## config.mk

```make
export PLATFORM = asap7
export DESIGN_NAME = selector_scan
export DESIGN_NICKNAME = d
export VERILOG_FILES = /design/src/rtl/selector_scan.sv
export SDC_FILE = /design/constraint.sdc
export NUM_CORES = 1
export LEC_CHECK = 0
export ABC_AREA = 1
export BUFFER_PORTS_ARGS = -buffer_cell BUFx2_ASAP7_75t_R
export CORE_MARGIN = 1.5
export CORE_UTILIZATION = 56
export CORNER = WC
export DETAILED_ROUTE_END_ITERATION = 7
export PLACE_DENSITY = 0.85
export SYNTH_ARGS = -nofsm -noshare
export SYNTH_HDL_FRONTEND = slang
export SYNTH_SLANG_ARGS = --single-unit
export TNS_END_PERCENT = 5
```

## constraint.sdc

```tcl
# times in ps, capacitances in fF
create_clock -name iClk -period 695 [get_ports iClk]
set_input_delay 34.75 -clock iClk [delete_from_list [all_inputs] [get_ports iClk]]
set_output_delay 34.75 -clock iClk [all_outputs]
set_load 3 [all_outputs]
```

## src/rtl/selector_scan.sv

```systemverilog
// selector_scan: N-channel registered data selector with manual index selection
// and a masked, dwell-timed automatic scan for display/monitor paths.
module selector_scan #(
  parameter int unsigned WIDTH    = 4,
  parameter int unsigned CHANNELS = 4,
  parameter int unsigned DWELL    = 4,
  localparam int unsigned SELW    = (CHANNELS > 2) ? $clog2(CHANNELS) : 1
) (
  input  logic                      iClk,
  input  logic                      iReset,
  input  logic [CHANNELS*WIDTH-1:0] iData,
  input  logic [SELW-1:0]           iSel,
  input  logic                      iMode,
  input  logic [CHANNELS-1:0]       iMask,
  input  logic                      iHold,
  output logic [WIDTH-1:0]          oZ,
  output logic [SELW-1:0]           oCh,
  output logic                      oValid,
  output logic                      oWrap
);

  localparam int unsigned CNTW = $clog2(DWELL + 1);

  logic [SELW-1:0]  ptr;
  logic [CNTW-1:0]  cnt;
  logic             modeQ;

  logic             ptrEn;
  logic             anyEn;
  logic             aboveEn;
  logic [SELW-1:0]  lowest;
  logic [SELW-1:0]  above;
  logic [SELW-1:0]  nextPtr;

  logic [SELW-1:0]  ptrD;
  logic [CNTW-1:0]  cntD;
  logic             validD;
  logic             wrapD;
  logic [WIDTH-1:0] zD;

  // Next enabled channel after ptr: first enabled above ptr, else wrap to lowest enabled.
  always_comb begin
    ptrEn   = 1'b0;
    anyEn   = 1'b0;
    aboveEn = 1'b0;
    lowest  = '0;
    above   = '0;
    for (int k = 0; k < int'(CHANNELS); k++) begin
      if (iMask[k] && SELW'(k) == ptr) ptrEn = 1'b1;
      if (iMask[k] && !anyEn) begin
        lowest = SELW'(k);
        anyEn  = 1'b1;
      end
      if (iMask[k] && !aboveEn && SELW'(k) > ptr) begin
        above   = SELW'(k);
        aboveEn = 1'b1;
      end
    end
    nextPtr = aboveEn ? above : lowest;
  end

  // Mode/scan decision: a restart (entry, idle count, disabled ptr) outranks hold.
  always_comb begin
    ptrD   = ptr;
    cntD   = cnt;
    validD = 1'b0;
    wrapD  = 1'b0;
    if (!iMode) begin
      ptrD   = iSel;
      cntD   = '0;
      validD = (32'(iSel) < CHANNELS);
    end else if (!anyEn) begin
      cntD = '0;
    end else if (!modeQ || cnt == '0 || !ptrEn) begin
      ptrD   = ptrEn ? ptr : nextPtr;
      cntD   = CNTW'(1);
      validD = 1'b1;
      wrapD  = !ptrEn && (nextPtr <= ptr);
    end else if (iHold) begin
      validD = 1'b1;
    end else if (cnt == CNTW'(DWELL)) begin
      ptrD   = nextPtr;
      cntD   = CNTW'(1);
      validD = 1'b1;
      wrapD  = (nextPtr <= ptr);
    end else begin
      cntD   = cnt + CNTW'(1);
      validD = 1'b1;
    end
  end

  // Data mux on the upcoming pointer so oZ tracks live data with one cycle latency.
  always_comb begin
    zD = '0;
    for (int k = 0; k < int'(CHANNELS); k++) begin
      if (validD && SELW'(k) == ptrD) zD = iData[k*WIDTH +: WIDTH];
    end
  end

  always_ff @(posedge iClk) begin
    if (iReset) begin
      ptr    <= '0;
      cnt    <= '0;
      modeQ  <= 1'b0;
      oZ     <= '0;
      oValid <= 1'b0;
      oWrap  <= 1'b0;
    end else begin
      ptr    <= ptrD;
      cnt    <= cntD;
      modeQ  <= iMode;
      oZ     <= zD;
      oValid <= validD;
      oWrap  <= wrapD;
    end
  end

  assign oCh = ptr;

endmodule

```

==> metrics.md, run 1 <==
| Metric | Value |
|---|---|
| Status | `completed` |
| Lkg Pwr | `0.193 µW` |
| Sequential area share after synthesis | `23.3%` |
| Final period utilization | `roughly four fifths` |
| Vias in the first global route | `1146` |
| Mapped Avg Cell Area | `0.111 µm²` |
| Yosys warnings | `1` |
| First-pass GRT wire length | `471 µm` |
| Residual DRC | `0` |
| Drt via density | `5.35` |
| Min Tclk post-route | `542 ps` |
| Maximum capacitance violations | `0` |
| Total negative setup slack | `0 ps` |
| Post-synthesis simple-gate area fraction | `roughly two fifths` |
| Adder-Cell Fraction of Synth Area | `0%` |
| Detailed-routing wirelength on M2 | `95 µm` |
| DP Worst Slack | `160 ps` |
| Layout Nets | `196` |
| Final core utilization | `approximately three quarters` |
| Synth cell count leaders | `INVx1 (31), NOR2x1 (23), AOI21x1 (13)` |
| WL/cell | `roughly 1.3 µm` |
| Placed insts | `201` |
| Largest family of logic cells by synthesized area | `simple AND/OR/NAND/NOR gates` |
| WL M4 | `26 µm` |
| CTS tree | `built` |
| Largest net degree at the start of global routing | `9` |
| Std cell rows | `18` |
| Synth area leaders | `DFFHQNx1 (23%), NOR2x1 (13%), AOI21x1 (10%)` |
| All-Layer GR Usage | `5.30%` |
| Required time worst endpoint | `roughly 730 ps` |
| CP startpoint kind | `flip-flop` |
| # Post-CTS Setup Buffers | `0` |
| Slew Limit Fails | `0` |
| Worst hold-check path type | `in2reg` |
| PD cells | `2730 nW/µm²` |
| Mapped Cells | `between 100 and 150` |
| CTS Buf Count | `3` |
| Die W | `just over 8 µm` |
| Post_cts resized | `0` |
| Core box area | `24.9 µm²` |
| Number of diodes | `0` |
| Rel. slew slack | `47.6%` |
| CP Max Fanout | `7` |
| Power after layout | `50.0 µW` |
| TritonRoute pass-1 iters | `2` |
| Netlist Area Pre-Place | `15.0 µm²` |
| Top FF cell, synth | `DFFHQNx1` |
| Sink Count | `12` |
| Die height | `8.18 µm` |
| DRT Wirelength | `271 µm` |
| Syn Nets | `between 150 and 200` |
| Clock Tree Root | `BUFx2` |
| Ys async rst share | `0%` |
| Worst VDD drop | `0.00130 V` |
| Clock transition at path regs | `~36 ps` |
| Finished Layout Cells | `205` |
| Final hold violation count | `0` |
| Fmax | `1840 MHz` |
| RSZ-0062 raised after global routing | `false` |
| Ratio of cells with drive above 1 in the final layout | `between 30% and 40%` |
| Final GP Congestion | `slightly below 0.5` |
| Vias | `1097` |
| Cell taking the most area after synthesis | `DFFHQNx1` |
| Xor/xnor share of the synthesized area | `1.07%` |
| Area delta synth->final | `22.0%` |
| Synth top area share | `23.3%` |
| Hold_buf cts | `0` |
| Area of the die | `66.9 µm²` |
| Setup Viol. Count Final | `0` |
| Worst EP arrival | `580 ps` |
| M3 routed WL | `128 µm` |
| Synth cell types | `22` |
| Initial DRC count | `27` |
| Setup ws final | `153 ps` |
| Number of buffers added on ports | `33` |
| Post-synthesis compound-gate area fraction | `21.1%` |
| #FFs+latches synth | `12` |
| WS Path Type | `reg2reg` |
| Initial Utilization | `60.3%` |
| DP Wirelength | `257 µm` |
| Clk_skew | `5.06 ps` |
| Filler cells | `152` |
| CTS HTree Levels | `1` |
| Crit end category | `flip-flop` |
| Clock insertion delay at the later pin of the skew report | `slightly above 60 ps` |
| Least-Margin Pin Slew | `about 170 ps` |
| Count leader, synth | `INVx1` |
| Detail Route Antenna Nets | `0` |
| Grt ovf | `0` |
| Clock Path Buffers | `2` |
| Ports | `34` |
## layout make-up
type	count	area [µm²]	share of cell area, %
Tap cell	36	1.05	5.72
Sequential cell	12	3.50	19.1
Clock buffer	4	0.335	1.83
Multi-Input combinational cell	86	9.43	51.4
Timing Repair Buffer	33	2.41	13.1
Inverter	34	1.62	8.82
## routing by layer
metal | GRT usage [%] | part of all wire, %
M2 | 10.4 | 35
M3 | 10.7 | 47
M4 | 2.14 | 9.6
M5 | 2.73 | 7.4
M6 | 0 | 0
M7 | 0 | 0
## worst paths after layout
| path | startpoint | to | slack [ps] | depth (start not counted) |
|---|---|---|---|---|
| setup / recovery | oCh[0] | oZ[3] | 153 | 11 |
| setup reg to reg | oCh[0] | oZ[3] | 153 | 11 |
| hold / removal | iReset | oZ[0] | 6 | 2 |
| hold reg to reg | modeQ | cnt[2] | 139 | 4 |
## where the power goes
part / internal, µW / switching (µW) / leakage, µW / total, µW
Combinational: 7.92 / 12.2 / 0.155 / 20.3
Clock: 5.48 / 5.27 / 0.00471 / 10.7
Sequential: 17.7 / 1.26 / 0.0335 / 19.0
## cells by family after synthesis
logic type                count (synthesis)
DFF                                      12
buffers and inverters                    37
xor gates and xnor gates                  1
AOI/OAI and AO/OA                        28
and+or+nand+nor                          57
## layout by cell type (no fill, tap or decap)
cell type,netlist,final
INVx2,2,2
NAND3x2,1,1
INVx1,31,31
BUFx2,1,36
OAI21x1,11,11
NAND2x2,4,4
NOR2x2,1,1
NAND2x1,6,6
BUFx4f,0,1
NOR3x1,8,8
OR3x1,2,2
AND3x1,1,1
DFFHQNx1,12,12
INVx8,1,1
AND4x1,2,2
AND2x2,9,9
AOI21x1,13,13
XOR2x2,1,1
OA21x2,2,2
AO21x1,2,2
NOR2x1,23,23
## flip-flops by register name (all words and copies together), names as in the netlist
signal  cells
cnt         3
oValid      1
modeQ       1
oWrap       1
oZ          4
oCh         2
## metrics by stage
step / hold slack [ps] / instance area [µm²]
5_1_grt: 6.68 / 18.3
3_3_place_gp: 75.3 / 18.0
6_report: 5.85 / 18.3
3_5_place_dp: 75.6 / 18.0
4_1_cts: 5.05 / 18.3
2_1_floorplan: 52.9 / 15.0
## critical path, cell delays in order, from the launching register on
cell and delay [ps]:
DFFHQNx1 145, NAND2x2 45, NOR2x1 33, NOR2x1 32, NOR2x1 24, NAND2x1 21
AOI21x1 20, AOI21x1 72, INVx2 50, NOR3x1 30, NOR2x1 26, AOI21x1 19
(Power assumes the default switching activity.)
==> run 2: changes to the inputs <==
Settings changed: ABC_AREA 1 to 0, CORE_UTILIZATION 56 to 45, PLACE_DENSITY 0.85 to 0.76.
Clock period 695 ps to 455 ps, I/O delays scaled along.
==> run 2 against run 1 <==
Sequential power rose by 49%; critical path type unchanged; synthesized cell count decreased by 20%; global-route usage fell by 0.16 points; the flow now finishes with violations (negative setup slack); clock power rose by 20%; clock skew fell by 1.3 ps; via count grew 3.6%; register-to-register slack lost 160 ps.
==> metrics.md, run 2 <==
| Metric | Value |
|---|---|
| CTS HTree Levels | `1` |
| Die W | `8.31 µm` |
| Setup ws final | `-8.99 ps` |
| Least-Margin Pin Slew | `83.0 ps` |
| Die height | `approximately 8.3 µm` |
| Cell taking the most area after synthesis | `DFFHQNx1` |
| Setup Viol. Count Final | `4` |
| Synth cell count leaders | `INVx1 (19), AO21x1 (14), DFFHQNx1 (12), OA21x2 (12)` |
| Final hold violation count | `0` |
| Sequential area share after synthesis | `27.6%` |
| Required time worst endpoint | `512 ps` |
| Final core utilization | `between 60% and 70%` |
| Clock transition at path regs | `32 ps` |
| RSZ-0062 raised after global routing | `true` |
| Core box area | `27.1 µm²` |
| Final period utilization | `102%` |
| Synth cell types | `27` |
| Mapped Avg Cell Area | `0.117 µm²` |
| Most common cell after layout, fill and taps aside | `BUFx2` |
| Status | `finished, violations left` |
| Worst VDD drop | `roughly 0.0024 V` |
| Most flop-heavy register | `oZ` |
| Ratio of cells with drive above 1 in the final layout | `53.9%` |
| Std cell rows | `19` |
| DP Worst Slack | `-24.6 ps` |
| Placed cell area | `16.2 µm²` |
| Detail Route Antenna Nets | `0` |
| Failing checks | `negative setup slack` |
| WL/cell | `1.47 µm` |
| Placed insts | `between 150 and 200` |
| Top FF cell, synth | `DFFHQNx1` |
| Number of buffers added on ports | `33` |
| CTS Buf Count | `3` |
| First-pass GRT wire length | `between 400 and 500 µm` |
| Clock insertion delay at the later pin of the skew report | `59 ps` |
| CP Max Fanout | `6` |
| Clock Tree Root | `BUFx2` |
| Most frequent cells in the layout | `BUFx2 (45), INVx1 (19), AO21x1 (13)` |
| Number of diodes | `0` |
| Yosys warnings | `1` |
| Ys async rst share | `0%` |
| Rel. slew slack | `74.1%` |
| Clock Path Buffers | `2` |
| Slew Limit Fails | `0` |
| CP bufs+invs | `1` |
| Clk_skew | `approximately 3.8 ps` |
| Worst EP arrival | `roughly 520 ps` |
| Final GP Congestion | `0.531` |
| Critical path's top delay family | `compound AO/OA/AOI/OAI gates` |
| Worst hold-check path type | `in2reg` |
| Min Tclk post-route | `approximately 460 ps` |
| Residual DRC | `0` |
| Vias in the first global route | `1088` |
| Area delta synth->final | `33.3%` |
| Initial DRC count | `40` |
| TritonRoute pass-1 iters | `2` |
| Layout Nets | `180` |
| #FFs+latches synth | `12` |
| WS Path Type | `reg2reg` |
| DRT Wirelength | `280 µm` |
| Sink Count | `12` |
| Max reg flops | `4` |
| Critical-path top delay cell | `DFFHQNx1` |
| Count leader, synth | `INVx1` |
| Largest net degree at the start of global routing | `10` |
| Ports | `34` |
| Vias | `1137` |
| Mapped Cells | `108` |
| Finished Layout Cells | `190` |
| Crit path largest cell delay | `110 ps` |
| CP startpoint kind | `flip-flop` |
| DP Wirelength | `239 µm` |
| Crit end category | `flip-flop` |
| Synth top area share | `27.6%` |
| Syn Nets | `134` |
| Fmax | `approximately 2200 MHz` |
| Cell Chain, Critical Path | `BUFx3 -> OA211x2 -> OR5x1 -> AO21x1 -> AO22x2 -> OA211x2 -> AO22x2` |
| Grt ovf | `0` |
| Area of the die | `between 60 and 70 µm²` |
| Total negative setup slack | `-35.3 ps` |
| Drt via density | `approximately 6.0` |
| Synth area leaders | `DFFHQNx1 (28%), AO21x1 (9.7%), OA21x2 (9.7%)` |
| CTS tree | `built` |
| All-Layer GR Usage | `5.13%` |
| Design Area, Final | `16.9 µm²` |
| Netlist Area Pre-Place | `12.7 µm²` |
| Initial Utilization | `46.7%` |
| Lkg Pwr | `around 0.19 µW` |
| Maximum capacitance violations | `0` |
| PD cells | `4100 nW/µm²` |
## run 2: stage by stage
stage                     power, µW  hold slack, ps
after CTS                      68.5            4.93
after floorplan                48.8            17.9
after detailed placement       55.9            55.1
final                          69.3            4.94
after global placement         55.6            56.2
after global routing           71.3            4.69
## run 2: path summary, 6_finish.rpt
kind / startpoint / endpoint / slack, ps / cells past startpoint
max: oCh[0] / oZ[3] / -9 / 7
min reg2reg: oCh[0] / oWrap / 135 / 2
min: iMode / modeQ / 5 / 2
max reg2reg: oCh[0] / oZ[3] / -9 / 7
## run 2: cell families after synthesis
group / after synthesis / synth area share, %
compound gates: 46 / 41.3
simple gates: 25 / 18.4
buf+inv: 23 / 10.1
flops: 12 / 27.6
xor+xnor: 2 / 2.53
## run 2: area by class of cell
| type | instances | area (µm²) |
|---|---|---|
| flip-flops and latches | 12 | 3.50 |
| multi-input cells | 73 | 7.90 |
| well taps | 38 | 1.11 |
| inverters | 20 | 0.919 |
| repair buffers | 44 | 3.24 |
| fillers | 142 | 10.3 |
| clock buffers | 3 | 0.219 |
## run 2: repair_timing
action	CTS	global route
resized for setup	1	0
hold buffers	1	0
endpoints found under the hold margin	2	0
pin swaps	1	6
endpoints found under the setup margin	4	4
setup buffers	2	3
## run 2: power breakdown
group	switching (µW)	internal (µW)	leakage (µW)	total, µW
Sequential	1.21	27.1	0.0334	28.3
Combinational	13.0	14.9	0.155	28.1
Clock	7.53	5.29	0.00283	12.8
Total	21.8	47.3	0.191	69.3
## run 2: metal layers
metal,track usage [%],wire length (µm),share of wire [%],up-vias
M1,-,-,-,468
M2,10.3,98,35,568
M3,9.79,130,46,80
M4,1.98,31,11,21
M5,3.11,20,7.1,0
M6,0,0,0,0
M7,0,0,0,-
==> run 3: changes to the inputs <==
Settings changed: CORE_UTILIZATION 45 to 56, CTS_BUF_LIST from default to BUFx2_ASAP7_75t_R, PLACE_DENSITY 0.76 to 0.88.
Clock period 455 ps to 590 ps, I/O delays scaled along.
==> run 3 against run 2 <==
The run now ends clean; non-clock buffer count shrank 10; sequential share of layout area is 1.2 points higher; die area decreased by 13%; sequential cell count stayed put; highest routed layer unchanged.
==> metrics.md, run 3 (synthesis results as in run 2) <==
| Metric | Value |
|---|---|
| WS Path Type | `reg2reg` |
| Number of diodes | `0` |
| First-pass GRT wire length | `468 µm` |
| Status | `completed` |
| Clk_skew | `~3.9 ps` |
| Initial Utilization | `58.8%` |
| RSZ-0062 raised after global routing | `false` |
| Clock Path Buffers | `2` |
| Sink Count | `12` |
| WHS Path Cells | `2` |
| DRT Wirelength | `around 270 µm` |
| Final GP Congestion | `between 0.5 and 0.6` |
| Most frequent cells in the layout | `BUFx2 (37), INVx1 (19), AO21x1 (14)` |
| Least-Margin Pin Slew | `164 ps` |
| Slew Limit Fails | `0` |
| Largest net degree at the start of global routing | `12` |
| Setup Viol. Count Final | `0` |
| Die W | `between 7 and 8 µm` |
| Ports | `34` |
| All-Layer GR Usage | `just over 6%` |
| Most frequent cell on the critical path | `AOI211x1` |
| Cell Chain, Critical Path | `NAND2x1 -> OA211x2 -> AOI211x1 -> AOI211x1 -> NOR2x2 -> AO21x1 -> AO22x2` |
| Total negative setup slack | `0 ps` |
| Final period utilization | `86.9%` |
| Die height | `7.76 µm` |
| Number of buffers added on ports | `33` |
| Clock Tree Root | `BUFx2` |
| CTS Buf Count | `3` |
| Critical-path top delay cell | `DFFHQNx1` |
| Vias in the first global route | `approximately 1100` |
| Max reg flops | `4` |
| Rel. slew slack | `about half` |
| Layout Nets | `170` |
| CP Max Fanout | `11` |
| Maximum capacitance violations | `0` |
| Grt ovf | `0` |
| Core box area | `21.6 µm²` |
| Final hold violation count | `0` |
| CTS tree | `built` |
| Worst VDD drop | `roughly 0.0013 V` |
| Required time worst endpoint | `~650 ps` |
| Crit path largest cell delay | `~130 ps` |
| Ratio of cells with drive above 1 in the final layout | `around 50%` |
| Detail Route Antenna Nets | `0` |
| DP Wirelength | `237 µm` |
| Placed insts | `between 150 and 200` |
| Post_cts resized | `0` |
| Clock transition at path regs | `32 ps` |
| Finished Layout Cells | `roughly 180` |
| Clock insertion delay at the later pin of the skew report | `58 ps` |
| Worst EP arrival | `roughly 570 ps` |
| Vias | `1094` |
| PD cells | `3220 nW/µm²` |
| R2R depth | `7` |
| TritonRoute pass-1 iters | `3` |
| Power after layout | `51.5 µW` |
| Initial DRC count | `53` |
| # Post-CTS Setup Buffers | `0` |
| Most flop-heavy register | `oZ` |
| Area delta synth->final | `26.2%` |
| Lkg Pwr | `0.178 µW` |
| Residual DRC | `0` |
| Std cell rows | `17` |
| WL/cell | `about 1.6 µm` |
| Min Tclk post-route | `513 ps` |
| Crit end category | `flip-flop` |
| Most common cell after layout, fill and taps aside | `BUFx2` |
| Worst hold-check path type | `in2reg` |
| CTS HTree Levels | `1` |
| CP startpoint kind | `flip-flop` |
| Area of the die | `60.2 µm²` |
| Drt via density | `6.22` |
| Fmax | `1950 MHz` |
run 3: worst paths after layout:
check	endpoint	slack, ps	startpoint
hold reg to reg	cnt[2]	143	cnt[2]
setup reg to reg	oZ[3]	77	oCh[0]
hold / removal	modeQ	13	iMode
setup / recovery	oZ[3]	77	oCh[0]
run 3: metal layers:
metal	routed length (µm)	part of all wire [%]	global-route usage (%)	vias to the layer above
M1	-	-	-	448
M2	92	34	12.5	543
M3	123	45	11.2	76
M4	33	12	2.50	27
M5	24	8.8	3.60	0
M6	0	0	0	0
M7	0	0	0	-
run 3: metrics by stage:
stage / utilization, % / hold WS, ps / setup WS [ps] / cell area, µm²
finish: 74.2 / 12.9 / 77.1 / 16.0
global route: 74.2 / 10.5 / 55.3 / 16.0
CTS: 74.2 / 12.0 / 86.6 / 16.0
detailed placement: 72.8 / 63.5 / 86.9 / 15.7
global placement: 72.8 / 64.9 / 100 / 15.7
floorplan: - / 24.7 / 144 / 12.7
run 3: report_power, final:
part	switching (µW)	internal, µW	total, µW	leakage (µW)
Combinational	9.11	10.2	19.4	0.142
Sequential	1.47	20.9	22.4	0.0334
Clock	5.61	4.08	9.69	0.00283
run 3: area by class of cell:
cell class	count	area [µm²]
Inverter	20	0.919
Sequential cell	12	3.50
Timing Repair Buffer	34	2.48
Tap cell	34	0.991
Clock buffer	3	0.219
Multi-Input combinational cell	73	7.89
Fill cell	120	5.57
run 3: critical path: cells and delay by family, from the launching register on:
| family | cells | cell delay (ps) |
|---|---|---|
| simple gates | 2 | 114 |
| compound gates | 5 | 267 |
| flops | 1 | 130 |
run 3: what timing repair did:
item	CTS	global route
hold buffers	1	0
setup endpoints to repair	0	0
hold endpoints to repair	2	0
